===== src/rtl/ama_riscv_uart_tx_if.sv =====
// -----------------------------------------------------------------------------
// ama_riscv_uart_tx_if
// Store handshake between the core's MMIO UART store path and the UART
// transmitter.
//   store_to_uart       core -> uart  store to the UART data register (valid)
//   mmio_uart_data_in   core -> uart  byte to transmit
//   mmio_data_in_ready  uart -> core  transmitter can accept a byte (ready)
// Modports: master = core side, slave = transmitter side.
// -----------------------------------------------------------------------------
interface ama_riscv_uart_tx_if;
  logic       store_to_uart;
  logic [7:0] mmio_uart_data_in;
  logic       mmio_data_in_ready;

  modport master (
    output store_to_uart,
    output mmio_uart_data_in,
    input  mmio_data_in_ready
  );

  modport slave (
    input  store_to_uart,
    input  mmio_uart_data_in,
    output mmio_data_in_ready
  );
endinterface


===== src/rtl/ama_riscv_uart_tx.sv =====
// -----------------------------------------------------------------------------
// ama_riscv_uart_tx
// MMIO UART transmitter. Accepts one byte per core store, buffers it and
// shifts it out 8N1, LSB first, on serial_tx.
//
// Ports:
//   clk         core clock, rising edge
//   rst         asynchronous, active-low reset
//   bus         store handshake (slave modport): store_to_uart,
//               mmio_uart_data_in, mmio_data_in_ready
//   serial_tx   UART line, idle high (registered)
//   tx_busy     frame in progress or buffer non-empty
//   tx_overrun  sticky: a store arrived while ready was 0; cleared by reset
//
// Parameters:
//   CLKS_PER_BIT  clock cycles per UART bit, 2..65535
//   FIFO_DEPTH    buffer depth (power of 2, >=2) when UART_TX_FIFO_EN is set
//
// Build option:
//   UART_TX_FIFO_EN  defined   -> FIFO_DEPTH-entry circular FIFO buffer
//                    undefined -> single holding register
// -----------------------------------------------------------------------------
module ama_riscv_uart_tx #(
  parameter int CLKS_PER_BIT = 868,
  parameter int FIFO_DEPTH   = 4
) (
  input  logic                      clk,
  input  logic                      rst,
  ama_riscv_uart_tx_if.slave        bus,
  output logic                      serial_tx,
  output logic                      tx_busy,
  output logic                      tx_overrun
);

  localparam int                CNT_W    = (CLKS_PER_BIT > 1) ? $clog2(CLKS_PER_BIT) : 1;
  localparam logic [CNT_W-1:0]  CNT_LAST = CNT_W'(CLKS_PER_BIT - 1);

  typedef enum logic [1:0] {IDLE, START, DATA, STOP} state_e;

  state_e             state_q, state_d;
  logic [CNT_W-1:0]   baud_cnt_q, baud_cnt_d;
  logic [2:0]         bit_idx_q, bit_idx_d;
  logic [7:0]         shift_q, shift_d;
  logic               tx_q, tx_d;
  logic               overrun_q, overrun_d;

  logic               buf_full;
  logic               buf_empty;
  logic [7:0]         buf_head;
  logic               push;
  logic               pop;
  logic               baud_wrap;

  // Ready comes from registered occupancy only, so the core never sees a
  // combinational path from its own store strobe back to ready.
  assign bus.mmio_data_in_ready = ~buf_full;
  assign push                   = bus.store_to_uart & ~buf_full;
  assign baud_wrap              = (baud_cnt_q == CNT_LAST);

`ifdef UART_TX_FIFO_EN
  // ---------------------------------------------------------------------------
  // Circular FIFO. Pointers wrap naturally because FIFO_DEPTH is a power of 2;
  // the count carries one extra bit to tell full from empty.
  // ---------------------------------------------------------------------------
  localparam int             PTR_W   = $clog2(FIFO_DEPTH);
  localparam logic [PTR_W:0] DEPTH_C = (PTR_W + 1)'(FIFO_DEPTH);

  logic [7:0]       mem_q [FIFO_DEPTH];
  logic [PTR_W-1:0] wr_ptr_q, wr_ptr_d;
  logic [PTR_W-1:0] rd_ptr_q, rd_ptr_d;
  logic [PTR_W:0]   count_q, count_d;

  assign buf_full  = (count_q == DEPTH_C);
  assign buf_empty = (count_q == '0);
  assign buf_head  = mem_q[rd_ptr_q];

  always_comb begin
    wr_ptr_d = wr_ptr_q;
    rd_ptr_d = rd_ptr_q;
    count_d  = count_q;
    if (push) begin
      wr_ptr_d = wr_ptr_q + 1'b1;
    end
    if (pop) begin
      rd_ptr_d = rd_ptr_q + 1'b1;
    end
    case ({push, pop})
      2'b10:   count_d = count_q + 1'b1;
      2'b01:   count_d = count_q - 1'b1;
      default: count_d = count_q;
    endcase
  end

  always_ff @(posedge clk or negedge rst) begin
    if (!rst) begin
      wr_ptr_q <= '0;
      rd_ptr_q <= '0;
      count_q  <= '0;
    end else begin
      wr_ptr_q <= wr_ptr_d;
      rd_ptr_q <= rd_ptr_d;
      count_q  <= count_d;
    end
  end

  // Storage needs no reset: an entry is only read after it has been written.
  always_ff @(posedge clk) begin
    if (push) begin
      mem_q[wr_ptr_q] <= bus.mmio_uart_data_in;
    end
  end
`else
  // ---------------------------------------------------------------------------
  // Single holding register. Push only happens while empty and pop only while
  // full, so they never coincide.
  // ---------------------------------------------------------------------------
  logic [7:0] hold_q, hold_d;
  logic       full_q, full_d;

  // FIFO_DEPTH only sizes the FIFO build; tie it off here.
  logic unused_fifo_depth;
  assign unused_fifo_depth = ^FIFO_DEPTH;

  assign buf_full  = full_q;
  assign buf_empty = ~full_q;
  assign buf_head  = hold_q;

  always_comb begin
    hold_d = hold_q;
    full_d = full_q;
    if (pop) begin
      full_d = 1'b0;
    end
    if (push) begin
      full_d = 1'b1;
      hold_d = bus.mmio_uart_data_in;
    end
  end

  always_ff @(posedge clk or negedge rst) begin
    if (!rst) begin
      hold_q <= '0;
      full_q <= 1'b0;
    end else begin
      hold_q <= hold_d;
      full_q <= full_d;
    end
  end
`endif

  // ---------------------------------------------------------------------------
  // Frame FSM: next state, counters, shifter and next line level.
  // serial_tx is the registered tx_q, so each branch sets the level the line
  // takes right after the edge that enters the next state.
  // ---------------------------------------------------------------------------
  always_comb begin
    state_d    = state_q;
    baud_cnt_d = baud_cnt_q;
    bit_idx_d  = bit_idx_q;
    shift_d    = shift_q;
    tx_d       = tx_q;
    pop        = 1'b0;

    case (state_q)
      IDLE: begin
        baud_cnt_d = '0;
        tx_d       = 1'b1;
        if (!buf_empty) begin
          pop     = 1'b1;
          shift_d = buf_head;
          tx_d    = 1'b0;
          state_d = START;
        end
      end

      START: begin
        if (baud_wrap) begin
          baud_cnt_d = '0;
          bit_idx_d  = '0;
          tx_d       = shift_q[0];
          state_d    = DATA;
        end else begin
          baud_cnt_d = baud_cnt_q + 1'b1;
        end
      end

      DATA: begin
        if (baud_wrap) begin
          baud_cnt_d = '0;
          if (bit_idx_q == 3'd7) begin
            tx_d    = 1'b1;
            state_d = STOP;
          end else begin
            // Next bit is shift_q[1]; it becomes shift_d[0] after the shift.
            bit_idx_d = bit_idx_q + 1'b1;
            shift_d   = {1'b0, shift_q[7:1]};
            tx_d      = shift_q[1];
          end
        end else begin
          baud_cnt_d = baud_cnt_q + 1'b1;
        end
      end

      STOP: begin
        if (baud_wrap) begin
          baud_cnt_d = '0;
          // Chain straight into the next start bit when a byte is waiting.
          if (!buf_empty) begin
            pop     = 1'b1;
            shift_d = buf_head;
            tx_d    = 1'b0;
            state_d = START;
          end else begin
            tx_d    = 1'b1;
            state_d = IDLE;
          end
        end else begin
          baud_cnt_d = baud_cnt_q + 1'b1;
        end
      end

      default: begin
        baud_cnt_d = '0;
        tx_d       = 1'b1;
        state_d    = IDLE;
      end
    endcase
  end

  // Dropped stores latch the overrun flag until reset.
  assign overrun_d = overrun_q | (bus.store_to_uart & buf_full);

  always_ff @(posedge clk or negedge rst) begin
    if (!rst) begin
      state_q    <= IDLE;
      baud_cnt_q <= '0;
      bit_idx_q  <= '0;
      shift_q    <= '0;
      tx_q       <= 1'b1;
      overrun_q  <= 1'b0;
    end else begin
      state_q    <= state_d;
      baud_cnt_q <= baud_cnt_d;
      bit_idx_q  <= bit_idx_d;
      shift_q    <= shift_d;
      tx_q       <= tx_d;
      overrun_q  <= overrun_d;
    end
  end

  assign serial_tx  = tx_q;
  assign tx_busy    = (state_q != IDLE) | ~buf_empty;
  assign tx_overrun = overrun_q;

endmodule


===== src/flat_wrapper.sv =====
// flat-port wrapper written by rule: the top's interface ports become plain ports
module ama_riscv_uart_tx_flat 
#(
  parameter int CLKS_PER_BIT = 868,
  parameter int FIFO_DEPTH   = 4
)
  (clk, rst, serial_tx, tx_busy, tx_overrun, bus_store_to_uart, bus_mmio_uart_data_in, bus_mmio_data_in_ready);
  ama_riscv_uart_tx_if bus_i ();
  input  logic clk;
  input  logic rst;
  output logic serial_tx;
  output logic tx_busy;
  output logic tx_overrun;
  input wire logic [$bits(bus_i.store_to_uart)-1:0] bus_store_to_uart;
  input wire logic [$bits(bus_i.mmio_uart_data_in)-1:0] bus_mmio_uart_data_in;
  output wire logic [$bits(bus_i.mmio_data_in_ready)-1:0] bus_mmio_data_in_ready;
  assign bus_i.store_to_uart = bus_store_to_uart;
  assign bus_i.mmio_uart_data_in = bus_mmio_uart_data_in;
  assign bus_mmio_data_in_ready = bus_i.mmio_data_in_ready;
  ama_riscv_uart_tx #(.CLKS_PER_BIT(CLKS_PER_BIT), .FIFO_DEPTH(FIFO_DEPTH)) u_core (.clk(clk), .rst(rst), .bus(bus_i), .serial_tx(serial_tx), .tx_busy(tx_busy), .tx_overrun(tx_overrun));
endmodule

===== config.mk =====
export PLATFORM = ihp-sg13g2
export DESIGN_NAME = ama_riscv_uart_tx_flat
export DESIGN_NICKNAME = d
export VERILOG_FILES = /design/src/rtl/ama_riscv_uart_tx_if.sv /design/src/rtl/ama_riscv_uart_tx.sv /design/src/flat_wrapper.sv
export SDC_FILE = /design/constraint.sdc
export NUM_CORES = 1
export LEC_CHECK = 0
export BUFFER_PORTS_ARGS = -buffer_cell sg13g2_buf_4
export CAP_MARGIN = 20
export CORE_UTILIZATION = 30
export CTS_CLUSTER_DIAMETER = 100
export CTS_CLUSTER_SIZE = 5
export DETAILED_ROUTE_END_ITERATION = 8
export HOLD_SLACK_MARGIN = 0.1
export PLACE_DENSITY = 0.57
export SLEW_MARGIN = 5
export SYNTH_ARGS = -nofsm -noshare
export SYNTH_HDL_FRONTEND = slang
export SYNTH_SLANG_ARGS = --single-unit

===== constraint.sdc =====
create_clock -name clk -period 1.4 [get_ports clk]
set_input_delay 0.07 -clock clk [delete_from_list [all_inputs] [get_ports clk]]
set_output_delay 0.07 -clock clk [all_outputs]
set_load 0.02 [all_outputs]

===== ihp-sg13g2_excerpts/config.mk =====
# Some lines of ihp-sg13g2/config.mk
# A value set with ?= is a default, which the design's own settings replace.
export DONT_USE_CELLS += \
sg13g2_lgcp_1 \
sg13g2_sighold \
sg13g2_slgcp_1 \
sg13g2_dfrbp_2
export CORE_MARGIN ?= 17.5
export PLACE_DENSITY ?= 0.65
export MIN_ROUTING_LAYER    ?= Metal2
export MAX_ROUTING_LAYER    ?= Metal5

===== ihp-sg13g2_excerpts/tech.lef =====
# Some lines of ihp-sg13g2/lef/sg13g2_tech.lef
LAYER Metal2
  TYPE ROUTING ;
  DIRECTION VERTICAL ;
  PITCH 0.48 ;
  WIDTH 0.20 ;
END Metal2
LAYER Metal3
  TYPE ROUTING ;
  DIRECTION HORIZONTAL ;
  PITCH 0.42 ;
  WIDTH 0.20 ;
END Metal3
LAYER Metal4
  TYPE ROUTING ;
  DIRECTION VERTICAL ;
  PITCH 0.48 ;
  WIDTH 0.20 ;
END Metal4
LAYER Metal5
  TYPE ROUTING ;
  DIRECTION HORIZONTAL ;
  PITCH 0.42 ;
  WIDTH 0.20 ;
END Metal5
# Some lines of ihp-sg13g2/lef/sg13g2_stdcell.lef
SITE CoreSite
  CLASS CORE ;
  SIZE 0.48 BY 3.78 ;
END CoreSite

===== ihp-sg13g2_excerpts/setRC.tcl =====
# Some lines of ihp-sg13g2/setRC.tcl
# kohm/um and pF/um, for estimates until the routed wires are extracted.
set_layer_rc -layer Metal2 -resistance 2.53519E-03 -capacitance 1.69121E-04
set_layer_rc -layer Metal3 -resistance 1.54329E-03 -capacitance 1.82832E-04
set_layer_rc -layer Metal4 -resistance 6.31424E-04 -capacitance 1.66454E-04
set_layer_rc -layer Metal5 -resistance 6.84051E-04 -capacitance 8.57431E-05
set_wire_rc -signal -resistance 2.07259E-03 -capacitance 1.73072E-04
set_wire_rc -clock -resistance 2.48603E-03 -capacitance 1.44812E-04

===== ihp-sg13g2_excerpts/cells.lib =====
/* Parts of the Liberty data used for synthesis and timing (excerpt, values as in the source).
   Cells: for some kinds of gate, the type with the most total area after synthesis (run 1). It also
   covers part of the worst setup path after synthesis (run 1). Some of that path's arcs have their
   delay table, with only the index points near the path's slews and loads. Of an arc's conditions,
   only those that set its delay on the path are kept. Other cells, attributes and tables are
   omitted. */
/* ihp-sg13g2/lib/sg13g2_stdcell_typ_1p20V_25C.lib */
library (sg13g2_stdcell_typ_1p20V_25C) {
  delay_model : table_lookup;
  capacitive_load_unit (1,pf);
  leakage_power_unit : "1pW";
  time_unit : "1ns";
  voltage_unit : "1V";
  nom_temperature : 25;
  nom_voltage : 1.2;
  operating_conditions (sg13g2_stdcell_typ_1p20V_25C) {
    process : 1;
    temperature : 25;
    voltage : 1.2;
  }
  lu_table_template (TIMING_DELAY_7x7ds1) {
    variable_1 : input_net_transition;
    variable_2 : total_output_net_capacitance;
  }
  cell (sg13g2_a221oi_1) {
    area : 14.5152;
    pin (Y) {
      direction : "output";
      function : "!((A1*A2)+(B1*B2)+C1)";
      timing () {
        related_pin : "B2";
        timing_sense : negative_unate;
        timing_type : combinational;
        when : "(A1 * !A2 * B1 * !C1)";
        cell_fall (TIMING_DELAY_7x7ds1) {
          index_1 ("0.0186, 0.0966");
          index_2 ("0.001, 0.0234");
          values ( \
            "0.0498867, 0.144557", \
            "0.0800068, 0.18212" \
          );
        }
      }
    }
    pin (A1) {
      direction : "input";
      capacitance : 0.00296655;
    }
    pin (A2) {
      direction : "input";
      capacitance : 0.00300247;
    }
    pin (B1) {
      direction : "input";
      capacitance : 0.00292453;
    }
    pin (B2) {
      direction : "input";
      capacitance : 0.00302059;
    }
    pin (C1) {
      direction : "input";
      capacitance : 0.0028559;
    }
  }
  cell (sg13g2_and2_1) {
    area : 9.072;
    pin (X) {
      direction : "output";
      function : "(A*B)";
      timing () {
        related_pin : "B";
        timing_sense : positive_unate;
        timing_type : combinational;
        cell_rise (TIMING_DELAY_7x7ds1) {
          index_1 ("0.174, 0.3294");
          index_2 ("0.001, 0.0234");
          values ( \
            "0.12286, 0.19369", \
            "0.153264, 0.226618" \
          );
        }
      }
    }
    pin (A) {
      direction : "input";
      capacitance : 0.00254256;
    }
    pin (B) {
      direction : "input";
      capacitance : 0.00253612;
    }
  }
  cell (sg13g2_dfrbpq_1) {
    area : 48.9888;
    cell_leakage_power : 510.516;
    pin (Q) {
      direction : "output";
      function : "IQ";
      timing () {
        related_pin : "CLK";
        timing_sense : non_unate;
        timing_type : rising_edge;
        cell_rise (TIMING_DELAY_7x7ds1) {
          index_1 ("0.0186, 0.0966");
          index_2 ("0.001, 0.0234");
          values ( \
            "0.156312, 0.221556", \
            "0.193883, 0.259702" \
          );
        }
      }
    }
    pin (CLK) {
      direction : "input";
      capacitance : 0.00276968;
    }
    pin (D) {
      direction : "input";
      capacitance : 0.00141962;
    }
    pin (RESET_B) {
      direction : "input";
      capacitance : 0.00508666;
    }
    ff (IQ,IQN) {
      clear : "RESET_B'";
      clocked_on : "CLK";
      next_state : "D";
    }
  }
  cell (sg13g2_mux2_1) {
    area : 18.144;
    cell_leakage_power : 246.339;
    pin (X) {
      direction : "output";
      function : "(!S*A0)+(S*A1)";
    }
    pin (A0) {
      direction : "input";
      capacitance : 0.00278055;
    }
    pin (A1) {
      direction : "input";
      capacitance : 0.00288461;
    }
    pin (S) {
      direction : "input";
      capacitance : 0.00505031;
    }
  }
  cell (sg13g2_nand4_1) {
    area : 10.8864;
    pin (Y) {
      direction : "output";
      function : "!(A*B*C*D)";
      timing () {
        related_pin : "B";
        timing_sense : negative_unate;
        timing_type : combinational;
        cell_fall (TIMING_DELAY_7x7ds1) {
          index_1 ("0.0186, 0.0966");
          index_2 ("0.001, 0.0234, 0.039");
          values ( \
            "0.0712232, 0.249198, 0.371532", \
            "0.0971045, 0.281225, 0.404159" \
          );
        }
      }
    }
    pin (A) {
      direction : "input";
      capacitance : 0.00287103;
    }
    pin (B) {
      direction : "input";
      capacitance : 0.00301034;
    }
    pin (C) {
      direction : "input";
      capacitance : 0.00302907;
    }
    pin (D) {
      direction : "input";
      capacitance : 0.00299934;
    }
  }
  cell (sg13g2_nor2_1) {
    area : 7.2576;
    cell_leakage_power : 82.9235;
    pin (Y) {
      direction : "output";
      function : "!(A+B)";
    }
    pin (A) {
      direction : "input";
      capacitance : 0.00304068;
    }
    pin (B) {
      direction : "input";
      capacitance : 0.00291906;
    }
  }
  cell (sg13g2_nor4_2) {
    area : 21.7728;
    pin (Y) {
      direction : "output";
      function : "!(A+B+C+D)";
      timing () {
        related_pin : "B";
        timing_sense : negative_unate;
        timing_type : combinational;
        cell_rise (TIMING_DELAY_7x7ds1) {
          index_1 ("0.0186, 0.0966, 0.174");
          index_2 ("0.001, 0.0468");
          values ( \
            "0.106402, 0.381209", \
            "0.131772, 0.407908", \
            "0.148284, 0.429142" \
          );
        }
      }
    }
    pin (A) {
      direction : "input";
      capacitance : 0.00575888;
    }
    pin (B) {
      direction : "input";
      capacitance : 0.00571716;
    }
    pin (C) {
      direction : "input";
      capacitance : 0.00567206;
    }
    pin (D) {
      direction : "input";
      capacitance : 0.00553397;
    }
  }
}

== After elaboration in Yosys (flattened, before gate mapping) ==
Cells that the tools add are included.

* Bits in registers: 34
* Input bits: 11
* Word-level logic and storage cells: 65

* Add/sub/neg operators: 2
* Equality and inequality tests: 11
* Muxes and demuxes: 29
* Bitwise operators: 5
* Reduce and logical (&&, ||, !) cells: 10

{| class="wikitable"
|+ Operator list
! cell !! count
|-
| 8-bit two-way mux || 4
|-
| 8-bit case mux with 3 select lines || 1
|-
| 10-bit case mux with 2 select lines || 1
|-
| 10-bit by 1-bit adder with 10-bit output (second input constant) || 1
|-
| 10-bit == test (second input constant) || 1
|-
| 1-bit two-way mux || 10
|-
| 10-bit two-way mux || 1
|-
| 2-bit two-way mux || 5
|-
| 2-bit by 1-bit != test with 1-bit output (second input constant) || 5
|-
| 3-bit two-way mux || 3
|-
| 2-bit case mux with 4 select lines || 1
|-
| 4-bit AND reduction || 2
|-
| 3-bit case mux with 2 select lines || 1
|-
| 2-bit nonzero test || 3
|-
| 5-bit AND reduction || 1
|-
| 2-bit == test (second input constant) || 2
|-
| 1-bit case mux with 4 select lines || 1
|-
| 3-bit by 1-bit adder with 3-bit output (second input constant) || 1
|-
| 3-bit == test (second input constant) || 1
|-
| 3-bit AND reduction || 1
|-
| 3-bit nonzero test || 1
|-
| 3-bit OR reduction || 1
|-
| 1-bit bitwise AND || 2
|-
| 2-bit by 1-bit == test with 1-bit output (second input constant) || 1
|-
| other kinds (5) || 6
|}

== Longest topological paths before layout ==
Gate-level depths: netlist (run 1).

* Word-level depth: 5
* Mapped depth: 6
* Mapped depth without buffers: 5

== Least setup slack after synthesis (run 1) ==
OpenSTA, ideal clock, no wires.

* Kind: register to register
* From: register u_core.baud_cnt_q[0]
* To: register u_core.bit_idx_q[0]
* Library setup time: 134 ps
* Arrival: 983 ps
* Path slack: 283 ps
* Stages on the path, launching flop included: 7
* Buffers on the path: 1
* Path through: dfrbpq_1 > nand4_1 > nor4_2 > and2_1 > buf_8 > nor2b_2 > a221oi_1

* Word-level cells in the longest chain between the ends: 3
* Elaborated cells between the ends (all ways): 4
* Classes of those cells: eq/ne (3); reduce/logical (1)

{| class="wikitable"
|+ RTL lines
! element !! line !! RTL
|-
| from (decl) || ama_riscv_uart_tx.sv:41 || <nowiki>logic [CNT_W-1:0] baud_cnt_q, baud_cnt_d;</nowiki>
|-
| from (signal assigned) || ama_riscv_uart_tx.sv:243 || <nowiki>baud_cnt_q <= baud_cnt_d;</nowiki>
|-
| 10-bit == test (*) || ama_riscv_uart_tx.sv:58 || <nowiki>assign baud_wrap = (baud_cnt_q == CNT_LAST);</nowiki>
|-
| 2-bit by 1-bit != test with 1-bit output (no source line) || n/a ||
|-
| 4-bit AND reduction (no source line) (*) || n/a ||
|-
| to (signal assigned) || ama_riscv_uart_tx.sv:244 || <nowiki>bit_idx_q <= bit_idx_d;</nowiki>
|-
| to (decl) || ama_riscv_uart_tx.sv:42 || <nowiki>logic [2:0] bit_idx_q, bit_idx_d;</nowiki>
|}

Mark *: on every way between the ends. The rest lies on a longest branch, timed or not.
A chain may end at the register's enable or synchronous reset.

== Final worst setup path (run 1) ==
* From: register u_core.baud_cnt_q[0]
* To: register u_core.bit_idx_q[1]

The elaborated chain is that of the path after synthesis.

== Cells and area after synthesis (run 1), for the excerpt's cell types ==
{| class="wikitable"
|+ Cells by type
! cell !! count !! area of all instances (µm²)
|-
| dfrbpq_1 || 34 || 1665.6
|-
| mux2_1 || 24 || 435.5
|-
| nor2_1 || 19 || 137.9
|-
| a221oi_1 || 3 || 43.5
|-
| nand4_1 || 4 || 43.5
|-
| and2_1 || 4 || 36.3
|-
| nor4_2 || 1 || 21.8
|-
| types not in the excerpt (18) || 59 || 573.4
|-
| total || 148 || 2957.5
|}

== Worst setup path after synthesis (run 1), arc by arc ==
OpenSTA, ideal clock, no wires.

* Kind: register to register
* Clock arrival at the launching flip-flop: 0.0000 ns

{| class="wikitable"
|+ Arc by arc
! cell !! arc !! edge in and out !! input slew (ns) !! fanout !! load capacitance (pF) !! arc delay (ns) !! output arrival (ns)
|-
| dfrbpq_1 || CLK->Q || rise->rise || 0.0000 || 6 || 0.0206 || 0.2042 || 0.2042
|-
| nand4_1 || B->Y || rise->fall || 0.0922 || 2 || 0.0086 || 0.1578 || 0.3620
|-
| nor4_2 || B->Y || fall->rise || 0.1360 || 6 || 0.0173 || 0.2395 || 0.6015
|-
| and2_1 || B->X || rise->rise || 0.2089 || 1 || 0.0087 || 0.1542 || 0.7557
|-
| buf_8 || A->X || rise->rise || 0.0524 || 7 || 0.0212 || 0.0802 || 0.8359
|-
| nor2b_2 || B_N->Y || rise->rise || 0.0256 || 1 || 0.0031 || 0.0882 || 0.9241
|-
| a221oi_1 || B2->Y || rise->fall || 0.0380 || 1 || 0.0014 || 0.0592 || 0.9833
|}

* Arrival: 0.9833 ns
* Data required time: 1.2659 ns
* Path slack: 0.2826 ns

==> results of run 1 <==
per-stage QoR:
stage                     cell area [um2]  power (mW)  setup WS [ns]  hold slack (ns)
after floorplan                      2960        2.05          0.283            0.167
after global routing                 3490        2.80        0.00651            0.226
after CTS                            3490        2.68          0.113            0.216
final                                3490        2.65          0.110            0.223
after detailed placement             3180        2.18          0.128            0.267
after global placement               3180        2.16          0.191            0.266
metal layers:
metal,global-route usage (%),up-vias,part of all wire (%),wire length (um)
Metal4,0.0782,0,2.2,99
Metal1,-,615,-,-
Metal3,6.57,15,44,1970
Metal2,9.02,481,54,2410
Metal5,0,-,0,0
cells in the final DEF (no fill, tap or decap), types with 5 or more instances in the layout:
cell and count:
inv_1 10, a21oi_1 5, xor2_1 5, buf_4 23, mux2_1 24, dfrbpq_1 34
xnor2_1 5, nand2_1 13, dlygate4sd3_1 9, buf_1 11, nor2_1 19
cells by family after synthesis:
logic type,Yosys count,share of synthesized area [%]
simple gates,57,16.5
flops,34,56.3
mux,24,14.7
compound gates,13,4.66
xor+xnor,10,4.91
buf+inv,10,2.88
flip-flops by register name, summed over array words and instances, names as in the netlist:
signal	flops
u_core.baud_cnt_q	10
u_core.buf_head	8
u_core.shift_q	8
u_core.bit_idx_q	3
u_core.state_q	2
u_core.buf_full	1
u_core.serial_tx	1
u_core.tx_overrun	1
power by group through the flow:
| stage | clock network, mW | logic, mW | registers [mW] |
|---|---|---|---|
| finish | 0.478 | 0.386 | 1.79 |
| global route | 0.537 | 0.439 | 1.82 |
| CTS | 0.496 | 0.394 | 1.79 |
| detailed placement | 0 | 0.373 | 1.81 |
| global placement | 0 | 0.364 | 1.79 |
| floorplan | 0 | 0.289 | 1.76 |
cell type report:
class                   instances  share of cell area, %
clock buffers                   9                   3.75
flip-flops and latches         34                   47.8
inverters                       4                  0.624
multi-input cells             104                   34.6
repair buffers                 34                   12.3
clock inverters                 6                  0.937
worst max-delay path by stage:
stage                                    from                         endpoint  slack (ns)
2_1_floorplan  u_core.baud_cnt_q[0]$_DFF_PN0_  u_core.bit_idx_q[0]$_DFFE_PN0P_        0.28
3_3_place_gp   u_core.baud_cnt_q[0]$_DFF_PN0_      u_core.buf_full$_DFFE_PN0P_        0.19
3_5_place_dp   u_core.baud_cnt_q[0]$_DFF_PN0_  u_core.bit_idx_q[1]$_DFFE_PN0P_        0.13
4_1_cts        u_core.baud_cnt_q[0]$_DFF_PN0_  u_core.bit_idx_q[1]$_DFFE_PN0P_        0.11
5_1_grt        u_core.baud_cnt_q[5]$_DFF_PN0_  u_core.bit_idx_q[1]$_DFFE_PN0P_       0.007
6_report       u_core.baud_cnt_q[0]$_DFF_PN0_  u_core.bit_idx_q[1]$_DFFE_PN0P_        0.11
repair_timing:
action	4_1_cts	5_1_grt
setup buffers	0	0
gates resized for setup	0	0
endpoints found under the hold margin	9	0
hold buffers	9	0
==> results.json, run 1 <==
{
  "seqPwrFrac_pct": 67.4,
  "timing.reg2reg.setup_slack_ns": 0.11,
  "arrival_ns": 1.37,
  "syn_area_per_cell_um2": 20.0,
  "multi_input_area_mm2": 0.00121,
  "drv_fanout": 0,
  "path_depth": 5,
  "cp_top_family": "simple AND/OR/NAND/NOR gates",
  "die_h_um": 134,
  "h-tree-depth": 3,
  "syn_to_final_growth_pct": 17.9,
  "grt.overflow.total": 0,
  "crit_chain": "nand4_1 > nor4_2 > and2_1 > a21oi_1 > a221oi_1",
  "gp_congestion": 0.471,
  "vias": 1111,
  "io_buffers": 14,
  "antenna_found_initial": 0,
  "fin_skew_ns": 0.00359,
  "ff_latch_area_mm2": 0.00167,
  "first_iter_violations": 80,
  "wirelength_um": 4480,
  "fill_cells": 590,
  "ir_drop_mv": 10.0,
  "outcome": "completed",
  "synth_top_area_share_pct": 56.3,
  "clock_path_buffers": 2,
  "maxSlewViolCount": 0,
  "num_io_pins": 15,
  "pwr-share-comb_pct": 14.6,
  "cp_max_fo": 7,
  "synth.most_common_cell": "dfrbpq_1",
  "initial_core_util_pct": 31.7,
  "ys_ff_latch": 34,
  "rr_startpoint": "u_core.baud_cnt_q[0]$_DFF_PN0_",
  "required_ns": 1.48,
  "slew_headroom_pct": 86.7,
  "fmax_mhz": 775,
  "vias_per_cell": 5.82,
  "crit_slowest_cell": "nor4_2",
  "finalCritPeriodShare_pct": 92.2,
  "syn_nets": 159,
  "tritoncts": "built",
  "dieArea_mm2": 0.0180,
  "hold_path_class": "in2async",
  "syn-cell-area_mm2": 0.00296,
  "ys.flop_type": "dfrbpq_1",
  "yosysSeqAreaShare_pct": 56.3,
  "r2r_cells": 5,
  "fp.coreArea_mm2": 0.00934,
  "leakagePower_nw": 384,
  "cts_buffers": 9,
  "stdcell_count": 191,
  "swShare_pct": 18.9,
  "syn_inst": 148,
  "ant_nets": 0,
  "drc": 0,
  "setup_violations": 0,
  "yosys-top-cells-count": "34 x dfrbpq_1, 24 x mux2_1, 19 x nor2_1, 13 x nand2_1",
  "p_clk_share_pct": 18.0,
  "grt_pass1_vias": 1261,
  "synthDistinctLibCells": 25,
  "synthTopCellsByArea": "dfrbpq_1 56%, mux2_1 15%, nor2_1 4.7%",
  "row_count": 25,
  "slowest_delay_ns": 0.30,
  "worst_slew_pin_slew_ns": 0.333,
  "power_switching_mw": 0.501,
  "dr.pass1.iters": 4,
  "fin_util_pct": 37.3,
  "rr_endpoint": "u_core.bit_idx_q[1]$_DFFE_PN0P_",
  "maxCapViolCount": 0,
  "clock_sinks": 34,
  "p_int_mw": 2.15,
  "placed_cells": 167,
  "grt_max_degree": 9,
  "rsz0062_at_grt": "no",
  "tns_ns": 0,
  "crit_buf_inv": 0,
  "fin_nets": 198,
  "startpoint_type": "flip-flop",
  "drive_above_1_share_pct": 13.6,
  "fin_crit_ns": 1.29,
  "dp_hpwl_um": 3300,
  "tap_cells": 0,
  "track_usage_pct": 3.85,
  "avgRoutedWirePerCell_um": 23.4,
  "clk_pin_slew_ns": 0.04,
  "die_x_um": 134,
  "grt_pass1_wl_um": 7440,
  "hold_violations": 0,
  "antenna_cells": 0,
  "root_buffer": "buf_4",
  "clk-insertion-delay-late_ns": 0.22,
  "critical_path_class": "reg2reg",
  "cp-end-kind": "flip-flop",
  "yosysWarnings": 1,
  "yosysTopAreaCell": "dfrbpq_1",
  "p_per_area_mw_per_mm2": 760
}
Note: power is estimated with default switching activity, not from simulation.
==> run 2: changes to the inputs <==
Settings changed: CORE_ASPECT_RATIO from default to 1.5, PLACE_DENSITY 0.57 to default, PLACE_DENSITY_LB_ADDON from default to 0.1.
==> run 2 against run 1 <==
Compared with the run above:
- flip-flop and latch count is the same
- non-clock buffer count grew 3
- clock skew shrank 0.00099 ns
- cell count grew 1.6%
- clock power is essentially flat
- register-to-register slack gained 0.07 ns
- routed wire length is essentially flat
- critical path depth is the same
- hold slack gained 0.070 ns
- total power is essentially flat
- combinational power is essentially flat
- via count grew 1.4%
- critical path type unchanged
- largest cell class unchanged
- largest power group unchanged
==> results.json, run 2 (synthesis results as in run 1) <==
{
  "vias_per_cell": 5.81,
  "grt.overflow.total": 0,
  "final_area_mm2": 0.00352,
  "syn_to_final_growth_pct": 19.1,
  "required_ns": 1.47,
  "place_area_mm2": 0.00320,
  "tritoncts": "built",
  "wirelength_metal2_um": 2520,
  "arrival_ns": 1.29,
  "clk_pin_slew_ns": 0.04,
  "post-cts-setup-buffers": 0,
  "startpoint_type": "flip-flop",
  "rsz0062_at_grt": "no",
  "rr_startpoint": "u_core.baud_cnt_q[5]$_DFF_PN0_",
  "clk-insertion-delay-late_ns": 0.22,
  "route.metal4.wl_um": 55,
  "crit_end": "u_core.bit_idx_q[1]$_DFFE_PN0P_",
  "cp-end-kind": "flip-flop",
  "r2r_cells": 5,
  "finalCritPeriodShare_pct": 87.0,
  "track_usage_pct": 3.90,
  "slew_headroom_pct": 90.3,
  "swShare_pct": 18.8,
  "cp-startpoint": "u_core.baud_cnt_q[5]$_DFF_PN0_",
  "largest_reg_flops": 10,
  "ant_nets": 0,
  "leakagePower_nw": 389,
  "setup_slack_ns": 0.182,
  "grt_pass1_vias": 1230,
  "crit_chain": "nand4_1 > nor4_2 > and2_1 > a21oi_1 > a221oi_1",
  "maxCapViolCount": 0,
  "row_count": 31,
  "drv_fanout": 0,
  "worst_slew_pin_slew_ns": 0.243,
  "rr_endpoint": "u_core.bit_idx_q[1]$_DFFE_PN0P_",
  "wirelength_um": 4480,
  "io_buffers": 14,
  "h-tree-depth": 3,
  "antenna_found_initial": 0,
  "p_int_mw": 2.15,
  "fill_cells": 597,
  "whs_ns": 0.292,
  "fin_nets": 201,
  "seqPwrFrac_pct": 67.2,
  "clock_sinks": 34,
  "dieArea_mm2": 0.0182,
  "mostFrequentLayoutCells": "34 x dfrbpq_1, 24 x mux2_1, 23 x buf_4",
  "cts_buffers": 9,
  "antenna_cells": 0,
  "hold_path_class": "reg2reg",
  "num_io_pins": 15,
  "die_x_um": 116,
  "die_h_um": 157,
  "setup_violations": 0,
  "fp.coreArea_mm2": 0.00945,
  "cp_max_fo": 7,
  "root_buffer": "buf_4",
  "ir_drop_mv": 9.51,
  "tns_ns": 0,
  "regMostFlops": "u_core.baud_cnt_q",
  "grt_max_degree": 9,
  "p_clk_share_pct": 18.2,
  "fin_crit_ns": 1.22,
  "initial_core_util_pct": 31.3,
  "stdcell_count": 194,
  "timing.reg2reg.setup_slack_ns": 0.18,
  "pwr-share-comb_pct": 14.6,
  "dp_hpwl_um": 3430,
  "wl_metal3_um": 1910,
  "crit_slowest_cell": "dfrbpq_1",
  "clock_path_buffers": 2,
  "gp_congestion": 0.480,
  "avgRoutedWirePerCell_um": 23.1,
  "vias": 1127,
  "place_worst_setup_slack_ns": 0.198,
  "maxSlewViolCount": 0,
  "tap_cells": 0,
  "p_per_area_mw_per_mm2": 752,
  "placed_cells": 169,
  "fmax_mhz": 821,
  "slowest_delay_ns": 0.24,
  "outcome": "completed",
  "grt_pass1_wl_um": 7550,
  "drive_above_1_share_pct": 14.9,
  "power_switching_mw": 0.500,
  "dr.pass1.iters": 4,
  "hold_violations": 0,
  "first_iter_violations": 64,
  "drc": 0,
  "final_common_cell": "dfrbpq_1",
  "critical_path_class": "reg2reg",
  "fin_skew_ns": 0.00260
}
[run 2: cell types whose count changed in the layout (fill, tap and decap cells not counted), sizes merged]
| cell | change |
|---|---|
| buf | +2 |
| dlygate4sd3 | +1 |
[run 2: layer usage]
metal   share of wire [%]  global-route usage (%)
Metal2                 56                    10.6
Metal3                 43                    5.71
Metal5                  0                       0
Metal4                1.2                       0
[run 2: worst min-delay path by stage]
stage                                startpoint                             end  slack [ns]  cells after the start
floorplan                                   rst  u_core.baud_cnt_q[0]$_DFF_PN0_        0.17                      0
global placement                            rst  u_core.buf_head[4]$_DFFE_PN0P_        0.27                      1
detailed placement     bus_mmio_uart_data_in[1]  u_core.buf_head[1]$_DFFE_PN0P_        0.26                      2
CTS                 u_core.tx_overrun$_DFF_PN0_     u_core.tx_overrun$_DFF_PN0_        0.30                      1
global route        u_core.tx_overrun$_DFF_PN0_     u_core.tx_overrun$_DFF_PN0_        0.31                      1
finish              u_core.tx_overrun$_DFF_PN0_     u_core.tx_overrun$_DFF_PN0_        0.29                      1
[run 2: critical path, delay by kind of cell, from the launching register on]
| family | cells | cell delay, ns |
|---|---|---|
| AO/OA/AOI/OAI | 2 | 0.21 |
| flip-flops | 1 | 0.24 |
| AND/OR/NAND/NOR | 3 | 0.62 |
[run 2: layout make-up]
type	instances	area, um2	area share, %
timing repair buffer	37	466	13.2
clock inverter	6	32.7	0.927
sequential	34	1670	47.3
clock buffer	9	131	3.71
multi-input combinational	104	1210	34.2
inverter	4	21.8	0.618
[run 2: power by group through the flow]
stage | clock network [mW] | registers [mW] | logic (mW)
final | 0.481 | 1.78 | 0.388
after global routing | 0.543 | 1.81 | 0.434
after CTS | 0.501 | 1.79 | 0.392
after detailed placement | 0 | 1.80 | 0.369
after global placement | 0 | 1.80 | 0.367
after floorplan | 0 | 1.76 | 0.289
[run 2: timing repair]
item,CTS,global route
setup endpoints to repair,0,0
hold buffers,10,0
endpoints found under the hold margin,12,0
gates resized for setup,0,0
[run 2: per-stage QoR]
step / power [mW] / util, %
6_report: 2.65 / 37.3
5_1_grt: 2.79 / 37.3
4_1_cts: 2.68 / 37.3
3_5_place_dp: 2.17 / 33.8
3_3_place_gp: 2.16 / 33.8
2_1_floorplan: 2.05 / -
==> run 3: changes to the inputs <==
Settings changed: ABC_CLOCK_PERIOD_IN_PS from default to 1400, CTS_BUF_LIST from default to sg13g2_buf_8.
==> run 3 against run 2 <==
Compared with the run above:
- non-clock buffer count did not move
- cell count unchanged
- first-iteration DRC count increased by 11%
- fmax up 0.12%
- largest cell class unchanged
- global-route usage about the same
- clock-buffer cell count unchanged
- final area increased by 2.3%
- flip-flop and latch count did not move
- clock power grew 58%
- routed wire length shrank 0.25%
- utilization grew 0.86 points
==> results.json, run 3 (synthesis results as in run 1) <==
{
  "clk-insertion-delay-late_ns": 0.17,
  "leakagePower_nw": 387,
  "cts_buffers": 9,
  "clk_pin_slew_ns": 0.03,
  "fin_util_pct": 38.2,
  "ir_drop_mv": 9.54,
  "fin_crit_ns": 1.22,
  "mostFrequentLayoutCells": "34 x dfrbpq_1, 24 x mux2_1, 19 x nor2_1",
  "initial_core_util_pct": 31.3,
  "place_worst_setup_slack_ns": 0.198,
  "arrival_ns": 1.23,
  "clock_path_buffers": 2,
  "route.metal4.wl_um": 14,
  "worst_slew_pin_slew_ns": 0.242,
  "hold_violations": 0,
  "wirelength_um": 4470,
  "wl_metal3_um": 1900,
  "cp-startpoint": "u_core.baud_cnt_q[5]$_DFF_PN0_",
  "grt.overflow.total": 0,
  "wirelength_metal2_um": 2550,
  "fin_nets": 201,
  "startpoint_type": "flip-flop",
  "finalCritPeriodShare_pct": 86.9,
  "first_iter_violations": 71,
  "ant_nets": 0,
  "top_layer_used": "Metal4",
  "grt_max_degree": 9,
  "vias": 1124,
  "clock_sinks": 34,
  "fmax_mhz": 822,
  "largest_reg_flops": 10,
  "maxCapViolCount": 0,
  "rsz0062_at_grt": "no",
  "fp.coreArea_mm2": 0.00945,
  "setup_slack_ns": 0.184,
  "dp_hpwl_um": 3430,
  "gp_congestion": 0.480,
  "fin_skew_ns": 0.00145,
  "cp_max_fo": 7,
  "h-tree-depth": 3,
  "report.power.total_mw": 2.93,
  "regMostFlops": "u_core.baud_cnt_q",
  "avgRoutedWirePerCell_um": 23.0,
  "root_buffer": "buf_8",
  "slew_headroom_pct": 90.3,
  "drc": 0,
  "drive_above_1_share_pct": 14.9,
  "rr_startpoint": "u_core.baud_cnt_q[5]$_DFF_PN0_",
  "hold_path_class": "reg2reg",
  "die_h_um": 157,
  "final_common_cell": "dfrbpq_1",
  "grt_pass1_wl_um": 7540,
  "dieArea_mm2": 0.0182,
  "vias_per_cell": 5.79,
  "setup_violations": 0,
  "antenna_cells": 0,
  "critical_path_class": "reg2reg",
  "track_usage_pct": 3.89,
  "outcome": "completed",
  "min_from": "u_core.tx_overrun$_DFF_PN0_",
  "io_buffers": 14,
  "tap_cells": 0,
  "dr.pass1.iters": 4,
  "num_io_pins": 15,
  "p_per_area_mw_per_mm2": 813,
  "tns_ns": 0,
  "cp-end-kind": "flip-flop",
  "required_ns": 1.42,
  "grt_pass1_vias": 1235,
  "cts_repair_resize_count": 0,
  "antenna_found_initial": 0,
  "tritoncts": "built",
  "syn_to_final_growth_pct": 21.9,
  "maxSlewViolCount": 0,
  "die_x_um": 116,
  "row_count": 31,
  "drv_fanout": 0
}
## run 3: cell count changes in the layout (fill, tap and decap cells not counted)
cell / previous run / this run
buf_4: 23 / 14
buf_8: 0 / 9
## run 3: where the power goes
group / switching (mW) / internal, mW
clock network: 0.274 / 0.484
registers: 0.125 / 1.66
logic: 0.141 / 0.246
## run 3: final cells by class
type | instances | area [um2]
sequential | 34 | 1670
timing repair buffer | 37 | 466
clock buffer | 9 | 212
fill | 590 | 5840
clock inverter | 6 | 32.7
multi-input combinational | 104 | 1210
inverter | 4 | 21.8
## run 3: worst paths after layout
kind                            cells after the start                         endpoint  slack, ns
max in group asynchronous                           4    u_core.state_q[0]$_DFFE_PN0P_       0.50
worst max register to register                      5  u_core.bit_idx_q[1]$_DFFE_PN0P_       0.18
worst min register to register                      1      u_core.tx_overrun$_DFF_PN0_       0.29
worst min-delay path                                1      u_core.tx_overrun$_DFF_PN0_       0.29
worst max-delay path                                5  u_core.bit_idx_q[1]$_DFFE_PN0P_       0.18
min in group asynchronous                           2   u_core.buf_head[3]$_DFFE_PN0P_       0.46
## run 3: critical path, stage by stage, from the launching register on
cell and delay, ns:
dfrbpq_1 0.23, nand4_1 0.20, nor4_2 0.22, and2_1 0.21, a21oi_1 0.10, a221oi_1 0.11
## run 3: stage by stage
| step | instance area [um2] | hold slack [ns] | cells |
|---|---|---|---|
| after floorplan | 2960 | 0.167 | 148 |
| after global placement | 3200 | 0.266 | 169 |
| after detailed placement | 3200 | 0.265 | 169 |
| after CTS | 3610 | 0.291 | 194 |
| after global routing | 3610 | 0.305 | 194 |
| final | 3610 | 0.289 | 194 |
## run 3: repair_timing
item                                    4_1_cts  5_1_grt
setup buffers                                 0        0
hold endpoints to repair                     12        0
endpoints found under the setup margin        0        0
hold buffers                                 10        0
## run 3: per-layer routing
layer | vias up | track usage, %
Metal1 | 626 | -
Metal2 | 494 | 10.6
Metal3 | 4 | 5.65
Metal4 | 0 | 0
Metal5 | - | 0
